--- src/rtl/des_round_ctrl.sv ---
// Sequencer for an iterative single-round DES datapath: issues load, per-round and final
// strobes plus the C/D key-schedule rotation for each of the sixteen rounds.
module des_round_ctrl #(
  parameter int unsigned ROUNDS = 16,
  parameter int unsigned CNT_W  = 5,
  parameter int unsigned SETTLE = 1
) (
  input  logic             clk,
  input  logic             rst,
  input  logic             start,
  input  logic             decrypt,
  input  logic             abort,
  input  logic             out_ready,
  output logic             ready,
  output logic             busy,
  output logic             load_in,
  output logic [CNT_W-1:0] round,
  output logic [1:0]       key_shift,
  output logic             key_dir,
  output logic             round_en,
  output logic             final_en,
  output logic             out_valid
);

  localparam int unsigned SET_W = (SETTLE > 1) ? $clog2(SETTLE) : 1;

  typedef enum logic [2:0] {
    IDLE  = 3'd0,
    LOAD  = 3'd1,
    ROUND = 3'd2,
    FINAL = 3'd3,
    HOLD  = 3'd4
  } state_t;

  state_t             state_q, state_d;
  logic [CNT_W-1:0]   rnd_q, rnd_d;
  logic [SET_W-1:0]   cnt_q, cnt_d;
  logic               dir_q, dir_d;

  logic               ready_d, busy_d, load_in_d, key_dir_d;
  logic               round_en_d, final_en_d, out_valid_d;
  logic [CNT_W-1:0]   round_d;
  logic [1:0]         key_shift_d;

  // Decrypt round 1 consumes K16, which is the unrotated C/D straight out of PC1.
  function automatic logic [1:0] shift_of(input logic [CNT_W-1:0] r, input logic dec);
    if (dec && r == CNT_W'(1))
      return 2'd0;
    if (r == CNT_W'(1) || r == CNT_W'(2) || r == CNT_W'(9) || r == CNT_W'(16))
      return 2'd1;
    return 2'd2;
  endfunction

  // State and registered outputs.
  always_ff @(posedge clk or posedge rst) begin
    if (rst) begin
      state_q   <= IDLE;
      rnd_q     <= '0;
      cnt_q     <= '0;
      dir_q     <= 1'b0;
      ready     <= 1'b1;
      busy      <= 1'b0;
      load_in   <= 1'b0;
      round     <= '0;
      key_shift <= 2'd0;
      key_dir   <= 1'b0;
      round_en  <= 1'b0;
      final_en  <= 1'b0;
      out_valid <= 1'b0;
    end else begin
      state_q   <= state_d;
      rnd_q     <= rnd_d;
      cnt_q     <= cnt_d;
      dir_q     <= dir_d;
      ready     <= ready_d;
      busy      <= busy_d;
      load_in   <= load_in_d;
      round     <= round_d;
      key_shift <= key_shift_d;
      key_dir   <= key_dir_d;
      round_en  <= round_en_d;
      final_en  <= final_en_d;
      out_valid <= out_valid_d;
    end
  end

  // Next-state logic; abort overrides every non-idle transition.
  always_comb begin
    state_d = state_q;
    rnd_d   = rnd_q;
    cnt_d   = cnt_q;
    dir_d   = dir_q;
    case (state_q)
      IDLE: begin
        if (start && !abort) begin
          state_d = LOAD;
          dir_d   = decrypt;
        end
      end
      LOAD: begin
        state_d = ROUND;
        rnd_d   = CNT_W'(1);
        cnt_d   = '0;
      end
      ROUND: begin
        if (cnt_q == SET_W'(SETTLE - 1)) begin
          cnt_d = '0;
          if (rnd_q == CNT_W'(ROUNDS)) begin
            state_d = FINAL;
            rnd_d   = '0;
          end else begin
            rnd_d = CNT_W'(rnd_q + 1'b1);
          end
        end else begin
          cnt_d = SET_W'(cnt_q + 1'b1);
        end
      end
      FINAL: state_d = HOLD;
      HOLD: begin
        if (out_ready)
          state_d = IDLE;
      end
      default: state_d = IDLE;
    endcase
    if (abort && state_q != IDLE) begin
      state_d = IDLE;
      rnd_d   = '0;
      cnt_d   = '0;
    end
  end

  // Output decode from the next state so every port comes straight from a flop.
  always_comb begin
    ready_d     = (state_d == IDLE);
    busy_d      = (state_d == LOAD) || (state_d == ROUND) || (state_d == FINAL);
    load_in_d   = (state_d == LOAD);
    final_en_d  = (state_d == FINAL);
    out_valid_d = (state_d == HOLD);
    key_dir_d   = dir_d;
    round_d     = '0;
    key_shift_d = 2'd0;
    round_en_d  = 1'b0;
    if (state_d == ROUND) begin
      round_d     = rnd_d;
      key_shift_d = shift_of(rnd_d, dir_d);
      round_en_d  = (cnt_d == SET_W'(SETTLE - 1));
    end
  end

endmodule
--- config.mk ---
export PLATFORM = ihp-sg13g2
export DESIGN_NAME = des_round_ctrl
export DESIGN_NICKNAME = d
export VERILOG_FILES = /design/src/rtl/des_round_ctrl.sv
export SDC_FILE = /design/constraint.sdc
export NUM_CORES = 1
export LEC_CHECK = 0
export BUFFER_PORTS_ARGS = -buffer_cell sg13g2_buf_2
export CORE_UTILIZATION = 35
export CTS_BUF_LIST = sg13g2_buf_16
export CTS_CLUSTER_DIAMETER = 30
export CTS_CLUSTER_SIZE = 7
export DETAILED_ROUTE_END_ITERATION = 6
export SYNTH_ARGS = -nofsm -noshare
export SYNTH_HDL_FRONTEND = slang
export SYNTH_SLANG_ARGS = --single-unit
--- constraint.sdc ---
create_clock -name clk -period 3.2 [get_ports clk]
set_input_delay 0.64 -clock clk [delete_from_list [all_inputs] [get_ports clk]]
set_output_delay 0.64 -clock clk [all_outputs]
set_load 0.03 [all_outputs]
### Word-level counts from Yosys, hierarchy flattened

Index checks and enable logic that the tools add are counted.

* add/sub/neg operators: 2
* bitwise operators: 1
* reductions and logical operators: 12
* equality and inequality tests: 13
* mux-type cells: 27

Operator list (number)
* 2-to-1 mux 5 bit: 4
* 2-to-1 mux 3 bit: 5
* one-hot mux 3 bit (5 select lines): 1
* == test 3 x 2 -> 1 bit (second input constant): 4
* == test 5 bit (second input constant): 2
* 2-to-1 mux 1 bit: 10
* 2-to-1 mux 2 bit: 5
* one-hot mux 5 bit (2 select lines): 1
* == test 3 x 1 -> 1 bit (second input constant): 2
* == test 3 bit (second input constant): 2
* logical NOT 3 bit: 2
* adder 5 x 1 -> 5 bit (second input constant): 1
* == test 5 x 1 -> 1 bit (second input constant): 1
* == test 5 x 2 -> 1 bit (second input constant): 1
* == test 5 x 4 -> 1 bit (second input constant): 1
* logical OR 1 bit: 5
* logical AND 1 bit: 3
* nonzero test 3 bit: 1
* one-hot mux 1 bit (2 select lines): 1
* adder 1 bit (second input constant): 1
* logical NOT 1 bit: 1
* inverter 1 bit: 1

* input port bits: 6
* bits in registers: 23

### Depth between registers and ports, before layout

Gate-level depths: netlist of run 1.

* depth in word-level cells: 15
* depth in mapped cells: 7
* depth with buffers taken out: 6

### Least setup slack after synthesis of run 1

OpenSTA, ideal clock, no wires.

* kind: input to register
* start: in abort
* end: reg key_shift[0]
* setup slack: 1.786 ns
* cell stages on the path: 5
* data required time: 3.061 ns
* arrival: 1.275 ns
* cell sequence: nor2b_1 > buf_1 > or2_1 > or4_1 > a221oi_1

* cells in the longest elaborated chain, start to end: 12

Ends and longest elaborated chain
* start, declared: RTL line 12 `input logic abort,`
* logical AND 1 bit: RTL line 125 `if (abort && state_q != IDLE) begin`
* 2-to-1 mux 5 bit: RTL line 125
* == test 5 x 1 -> 1 bit / == test 5 x 2 -> 1 bit (equally long branches): RTL line 47, 49
* logical OR 1 bit (3 in series): RTL line 49 `if (r == CNT_W'(1) || r == CNT_W'(2) || r == CNT_W'(9) || r == CNT_W'(16))`
* 2-to-1 mux 1 bit (2 in series): RTL line 49
* 2-to-1 mux 1 bit: RTL line 143 `if (state_d == ROUND) begin`
* 2-to-1 mux 2 bit: RTL line 51 `return 2'd2;`
* 2-to-1 mux 2 bit: RTL line 49
* 2-to-1 mux 2 bit (*): RTL line 143
* named net key_shift_d[0]: RTL line 43 `logic [1:0] key_shift_d;`
* end signal, assigned: RTL line 79 `key_shift <= key_shift_d;`
* end, declared: RTL line 18 `output logic [1:0] key_shift,`

Mark *: on every way through the listed nets, which the timed path passes. The rest lies on a longest branch. The select of a mux whose other input is x is not followed.

### Final worst setup path of run 1

* start: reg state_q[0]
* end: reg key_shift[0]

* cells in the longest elaborated chain, start to end: 13

Ends and longest elaborated chain
* start, declared: RTL line 35 `state_t state_q, state_d;`
* start signal, assigned: RTL line 71 `state_q <= state_d;`
* == test 3 x 2 -> 1 bit, or another cell as far along: RTL line 93 `case (state_q)`
* one-hot mux 5 bit (2 select lines) / logical AND 1 bit (equally long branches): RTL line 93, 125
* 2-to-1 mux 5 bit: RTL line 125
* == test 5 x 1 -> 1 bit / == test 5 x 2 -> 1 bit (equally long branches): RTL line 47, 49
* logical OR 1 bit (3 in series): RTL line 49
* 2-to-1 mux 1 bit (2 in series): RTL line 49
* 2-to-1 mux 1 bit: RTL line 143
* 2-to-1 mux 2 bit: RTL line 51
* 2-to-1 mux 2 bit: RTL line 49
* 2-to-1 mux 2 bit (*): RTL line 143
* named net key_shift_d[0]: RTL line 43

Marks and branches as above.

==> flow_summary.yaml, run 1 <==
synth:
  avgSynthCellArea_sq_um: 15.8
  synth_most_common_cell: "dfrbpq_1"
  synth_top_area_share_pct: 50.6
  ys_types: 24
  yosys_warnings: 1
  yosys-top-cells-count: "dfrbpq_1, nor2_1, inv_1"
  synthesis.nets: 141
  yosysTopAreaCell: "dfrbpq_1"
  synth-seq-cells: 22
  synth_cells: 135
  syn-cell-area_sq_um: 2130
  ys_seq_area_share_pct: 50.6
  synthTopCellsByArea: "dfrbpq_1, nor2_1, o21ai_1"
  synth-main-ff-cell: "dfrbpq_1"
detailed_routing:
  routedWlPerCell_um: 22.7
  wl_metal3_um: 1580
  top_layer: "Metal4"
  wl_metal4_um: 18
  drtPass1Iterations: 4
  drt-total-wl_um: 3790
  route.detailed.drc: 0
  via_per_inst: 5.93
  drt_iter0_markers: 89
  drt-metal2-wl_um: 2190
  vias: 990
  drt.antenna.violating_nets: 0
timing:
  finalMaxSlewViolations: 0
  max_freq_mhz: 635
  grt_setup_unrepaired: "false"
  finalSetupViolations: 0
  worst_pin_slew_ns: 0.244
  finalCritPeriodShare_pct: 49.2
  max_slew_margin_pct: 90.3
  tns_ns: 0
  period_needed_ns: 1.57
  final-hold-violation-count: 0
  drv_fanout: 0
  skew_ns: 0.00204
layout:
  drive_gt1_share_pct: 14.4
  area_growth_pct: 20.5
  finish.net_count: 173
  utilization_pct: 43.7
  stdcell_area_sq_um: 2570
  n_antenna_cell: 0
critical_path:
  arrival_ns: 1.57
  critPathKind: "reg -> reg"
  start_kind: "register"
  reg2reg_slack_ns: 1.63
  cp-end-kind: "register"
  cp_max_fo: 8
  required_ns: 3.19
power:
  leakage_nw: 218
  vdd_drop_max_mv: 1.32
  power_density_nw_per_um2: 385
clock_network:
  cts.hold.buffers_added: 0
  cts_inserted_buffers: 5
  cts_max_level: 2
  cts-root-buf: "buf_16"
  cts_buffer_depth: 2
  cts_sinks: 22
  cts.clk_slew.worst_paths_ns: 0.02
  clkLatencyLatePin_ns: 0.13
  cts_setup_buffers: 0
  cts_tree: "built"
  cts_resized: 0
global_route:
  grt_pass1_wl_um: 6280
  antenna_found_initial: 0
  grt_max_degree: 9
  globalRouteOverflowTotal: 0
  grt_pass1_vias: 1040
  grt_usage_pct: 4.52
place:
  port_buffers: 19
  dpl-instance-area_sq_um: 2330
  gp_congestion: 0.436
  dp_hpwl_um: 3110
floorplan:
  num_rows: 20
  die_width_um: 113
  nWellTaps: 0
  start_util_pct: 36.3
  core_sq_um: 5880
  dieArea_sq_um: 12800
  die_h_um: 113
  io_pins: 20
flow_run:
  maxCapViolCount: 0
worst_hold_path:
  min_path_type: "reg -> reg"
run_status:
  outcome: "complete, no violations"
==> worst max-delay path, stage by stage, from the launching register on <==
cell      delay [ns]
dfrbpq_1        0.18
buf_1           0.14
buf_1           0.14
nand2b_1        0.13
o21ai_1         0.14
nand3_1         0.13
a221oi_1        0.25
nand3b_1        0.15
a221oi_1        0.16
==> layout make-up <==
cell class / instances / area (sq um)
timing repair buffer: 31 / 259
inverter: 10 / 54.4
multi-input combinational: 97 / 940
fill: 369 / 3310
sequential: 22 / 1080
clock buffer: 5 / 227
clock inverter: 2 / 10.9
==> routing by layer <==
| metal | track usage, % | vias up |
|---|---|---|
| Metal1 | - | 543 |
| Metal2 | 12.1 | 441 |
| Metal3 | 6.62 | 6 |
| Metal4 | 0 | 0 |
| Metal5 | 0 | - |
==> flip-flops by register name, indices dropped and copies added, names as in the netlist, 2 cells and up <==
signal / cells
rnd_q: 5
state_q: 2
key_shift: 2
round: 5
==> worst paths after layout <==
| path | cells after the start | endpoint | start |
|---|---|---|---|
| worst min register to register | 1 | cnt_q | cnt_q |
| worst max register to register | 8 | key_shift[0] | state_q[0] |
| min in group asynchronous | 2 | load_in | rst |
| worst max-delay path | 8 | key_shift[0] | state_q[0] |
| max in group asynchronous | 4 | round[1] | rst |
| worst min-delay path | 1 | cnt_q | cnt_q |
==> through the flow <==
stage	setup slack [ns]	hold WS, ns	std cells	power [W]
3_3_place_gp	1.65	0.322	160	0.000679
3_5_place_dp	1.65	0.333	160	0.000682
5_1_grt	1.50	0.357	167	0.00104
4_1_cts	1.64	0.340	167	0.000994
6_report	1.63	0.334	167	0.000988
2_1_floorplan	1.79	0.302	135	0.000627
==> power breakdown <==
part,total [W],switching (W),internal [W]
registers,0.000454,0.0000181,0.000436
logic,0.000224,0.000135,0.0000894
clock network,0.000310,0.0000809,0.000229
==> layout by cell type (no fill, tap or decap), drive strengths merged <==
cell type,n
buf,36
dfrbpq,22
nor2,19
inv,12
o21ai,8
or2,7
nand2b,7
nand2,7
a21oi,6
and2,6
nand3,5
nand3b,5
or4,5
nor2b,4
a221oi,4
a21o,3
nor3,2
nor4,2
nand4,2
and3,2
or3,1
a22oi,1
mux2,1
==> kinds of logic after synthesis <==
group / after synthesis / synth area share (%)
flops: 22 / 50.6
simple gates: 74 / 32.3
mux: 1 / 0.851
buf+inv: 16 / 5.36
compound gates: 22 / 11.0
(Power assumes the default switching activity.)
==> inputs of run 2 (changes only) <==
- clock period: 3.2 -> 1.5 ns (I/O delays scaled with it)
==> flow_summary.yaml, run 2 (synthesis gave the netlist of run 1 again) <==
floorplan:
  die_width_um: 113
  io_pins: 20
  nWellTaps: 0
  num_rows: 20
  start_util_pct: 36.3
  core_sq_um: 5880
  die_h_um: 113
  dieArea_sq_um: 12800
run_status:
  outcome: "complete, no violations"
place:
  dp_hpwl_um: 3160
  gp_congestion: 0.436
  place_ws_ns: 0.0967
  port_buffers: 19
layout:
  reg_top3: "rnd_q: 5 flops, round: 5 flops"
  n_antenna_cell: 0
  finish.net_count: 178
  layout_common_cells: "dfrbpq_1, buf_2, nor2_1"
  seqCellArea_sq_um: 1080
  utilization_pct: 44.4
  final_common_cell: "dfrbpq_1"
  fillers: 356
  multi_input_area_sq_um: 940
  drive_gt1_share_pct: 15.1
  area_growth_pct: 22.4
detailed_routing:
  via_per_inst: 6.31
  drt_iter0_markers: 93
  drt-total-wl_um: 4090
  drt.antenna.violating_nets: 0
  wl_metal4_um: 176
  drt-metal2-wl_um: 2340
  wl_metal3_um: 1580
  drtPass1Iterations: 4
  vias: 1086
  route.detailed.drc: 0
  routedWlPerCell_um: 23.8
global_route:
  antenna_found_initial: 0
  globalRouteOverflowTotal: 0
  grt_pass1_vias: 1061
  grt_pass1_wl_um: 6630
  grt_usage_pct: 4.82
  grt_max_degree: 9
worst_hold_path:
  min_path_type: "in -> reg"
clock_network:
  clkLatencyLatePin_ns: 0.13
  cts_tree: "built"
  cts_inserted_buffers: 5
  cts.hold.buffers_added: 0
  cts-root-buf: "buf_16"
  cts.clk_slew.worst_paths_ns: 0.02
  cts_max_level: 2
  cts_buffer_depth: 2
  cts_sinks: 22
timing:
  fin_ws_ns: 0.0851
  final-hold-violation-count: 0
  holdWs_ns: 0.318
  max_slew_margin_pct: 89.9
  finalMaxSlewViolations: 0
  skew_ns: 0.00164
  drv_fanout: 0
  worst_pin_slew_ns: 0.253
  period_needed_ns: 1.41
  max_freq_mhz: 707
  finalSetupViolations: 0
  tns_ns: 0
  finalCritPeriodShare_pct: 94.3
power:
  vdd_drop_max_mv: 2.47
  leakage_nw: 219
  power_density_nw_per_um2: 825
critical_path:
  cp-end-kind: "register"
  arrival_ns: 1.41
  critPathKind: "reg -> reg"
  cp_max_fo: 6
  required_ns: 1.49
  start_kind: "register"
flow_run:
  maxCapViolCount: 0
## run 2: cell types whose count changed in the layout (fill, tap and decap cells not counted), sizes merged
cell	previous run	this run
buf	36	41
## run 2: where the power goes
group | internal (W) | total, W | switching (W)
Sequential | 0.000930 | 0.000977 | 0.0000462
Combinational | 0.000208 | 0.000503 | 0.000296
Clock | 0.000489 | 0.000673 | 0.000184
Total | 0.00163 | 0.00215 | 0.000526
## run 2: final timing paths
path,slack [ns],end,start,depth (start not counted)
worst max-delay path,0.09,key_shift[0],rnd_q[1],6
worst min-delay path,0.32,out_valid,abort,2
worst max register to register,0.09,key_shift[0],rnd_q[1],6
worst min register to register,0.33,cnt_q,cnt_q,1
max in group asynchronous,0.66,rnd_q[1],rst,3
min in group asynchronous,0.52,dir_q,rst,2
## run 2: critical path, cell delays in order (launching register included)
cell	delay [ns]
dfrbpq_1	0.22
nand3b_1	0.21
nand3b_1	0.16
a221oi_1	0.19
nand3_1	0.12
or4_1	0.23
a221oi_1	0.13
## run 2: routing by layer
metal | global-route usage (%) | part of all wire [%] | vias up
Metal1 | - | - | 558
Metal2 | 13.6 | 57 | 494
Metal3 | 6.56 | 39 | 34
Metal4 | 0 | 4.3 | 0
Metal5 | 0 | 0 | -
## run 2: through the flow
step | instance area [sq um] | cells | total power [W]
after detailed placement | 2350 | 162 | 0.00146
final | 2610 | 172 | 0.00215
after floorplan | 2130 | 135 | 0.00134
after global placement | 2350 | 162 | 0.00144
after global routing | 2610 | 172 | 0.00225
after CTS | 2590 | 169 | 0.00214
## run 2: area by class of cell
cell class | instances | area share [%]
Inverter | 10 | 2.09
Clock inverter | 2 | 0.417
Multi-Input combinational cell | 97 | 36.0
Clock buffer | 5 | 8.69
Timing Repair Buffer | 36 | 11.5
Sequential cell | 22 | 41.3
## run 2: what timing repair did
item                       4_1_cts  5_1_grt
gates resized for setup          0        1
setup buffers                    0        3
setup endpoints to repair        0        2
==> inputs of run 3 (changes only) <==
- PLACE_DENSITY: unset -> 0.52
==> flow_summary.yaml, run 3 (synthesis gave the netlist of run 1 again) <==
floorplan:
  die_width_um: 113
  nWellTaps: 0
  core_sq_um: 5880
  start_util_pct: 36.3
  num_rows: 20
  die_h_um: 113
  dieArea_sq_um: 12800
  io_pins: 20
power:
  vdd_drop_max_mv: 3.59
  power_density_nw_per_um2: 819
  leakage_nw: 216
critical_path:
  start_kind: "register"
  critPathKind: "reg -> reg"
  cp-end-kind: "register"
  required_ns: 1.49
  arrival_ns: 1.39
  cp_max_fo: 7
place:
  dpl-instance-area_sq_um: 2350
  port_buffers: 19
  dp_hpwl_um: 3000
  place_ws_ns: 0.121
  gp_congestion: 0.436
timing:
  drv_fanout: 0
  finalSetupViolations: 0
  final-hold-violation-count: 0
  worst_pin_slew_ns: 0.229
  period_needed_ns: 1.39
  skew_ns: 0.00204
  fin_ws_ns: 0.105
  finalMaxSlewViolations: 0
  max_slew_margin_pct: 90.9
  finalCritPeriodShare_pct: 93.0
  max_freq_mhz: 717
clock_network:
  clkLatencyLatePin_ns: 0.13
  cts_tree: "built"
  cts.hold.buffers_added: 0
  cts_max_level: 2
  cts.clk_slew.worst_paths_ns: 0.02
  cts_sinks: 22
  cts_inserted_buffers: 5
  cts_buffer_depth: 2
  cts-root-buf: "buf_16"
layout:
  layout_common_cells: "dfrbpq_1, buf_2, nor2_1"
  drive_gt1_share_pct: 14.5
  n_antenna_cell: 0
  stdcell_area_sq_um: 2610
  final_common_cell: "dfrbpq_1"
  reg_top3: "rnd_q: 5 flops, round: 5 flops"
  area_growth_pct: 22.6
  utilization_pct: 44.5
  finish.net_count: 179
flow_run:
  maxCapViolCount: 0
worst_hold_path:
  min_path_type: "reg -> reg"
detailed_routing:
  vias: 1025
  drt-total-wl_um: 3860
  route.detailed.drc: 0
  drt_iter0_markers: 75
  drtPass1Iterations: 4
  via_per_inst: 5.92
  drt.antenna.violating_nets: 0
  routedWlPerCell_um: 22.3
run_status:
  outcome: "complete, no violations"
global_route:
  grt_pass1_vias: 1018
  globalRouteOverflowTotal: 0
  grt_usage_pct: 4.52
  grt_pass1_wl_um: 6220
  antenna_found_initial: 0
  grt_max_degree: 9
run 3: worst paths after layout:
check	start	to	slack, ns	cells past startpoint
max	cnt_q	key_shift[0]	0.11	6
min	cnt_q	cnt_q	0.33	1
max reg2reg	cnt_q	key_shift[0]	0.11	6
min reg2reg	cnt_q	cnt_q	0.33	1
max in group asynchronous	rst	round[0]	0.73	3
min in group asynchronous	rst	busy	0.47	2
run 3: through the flow:
stage	std cells	hold WS [ns]	power (W)	setup TNS, ns
floorplan	135	0.302	0.00134	0
global placement	162	0.321	0.00145	0
detailed placement	162	0.328	0.00145	0
CTS	169	0.323	0.00214	0
global route	173	0.328	0.00226	-0.0189
finish	173	0.334	0.00214	0
run 3: routing by layer:
metal | routed length, um | GRT usage (%)
Metal2 | 2210 | 12.1
Metal3 | 1560 | 6.68
Metal4 | 99 | 0
Metal5 | 0 | 0
run 3: worst max-delay path, stage by stage (launching register included):
cell and delay, ns:
dfrbpq_1 0.21, nand3b_1 0.24, nand3b_1 0.15, a221oi_1 0.19, nand3_1 0.10, or4_1 0.23
a221oi_1 0.14
run 3: final cells by class:
cell class / instances / area (sq um)
sequential: 22 / 1080
timing repair buffer: 37 / 305
clock buffer: 5 / 227
clock inverter: 2 / 10.9
fill: 369 / 3260
multi-input combinational: 97 / 940
inverter: 10 / 54.4
run 3: where the power goes:
| group | switching, W | internal, W |
|---|---|---|
| registers | 0.0000418 | 0.000931 |
| logic | 0.000291 | 0.000208 |
| clock network | 0.000181 | 0.000489 |
run 3: what timing repair did:
action | 4_1_cts | 5_1_grt
hold endpoints to repair | 0 | 0
gates resized for setup | 0 | 0
endpoints found under the setup margin | 0 | 1
setup buffers | 0 | 4
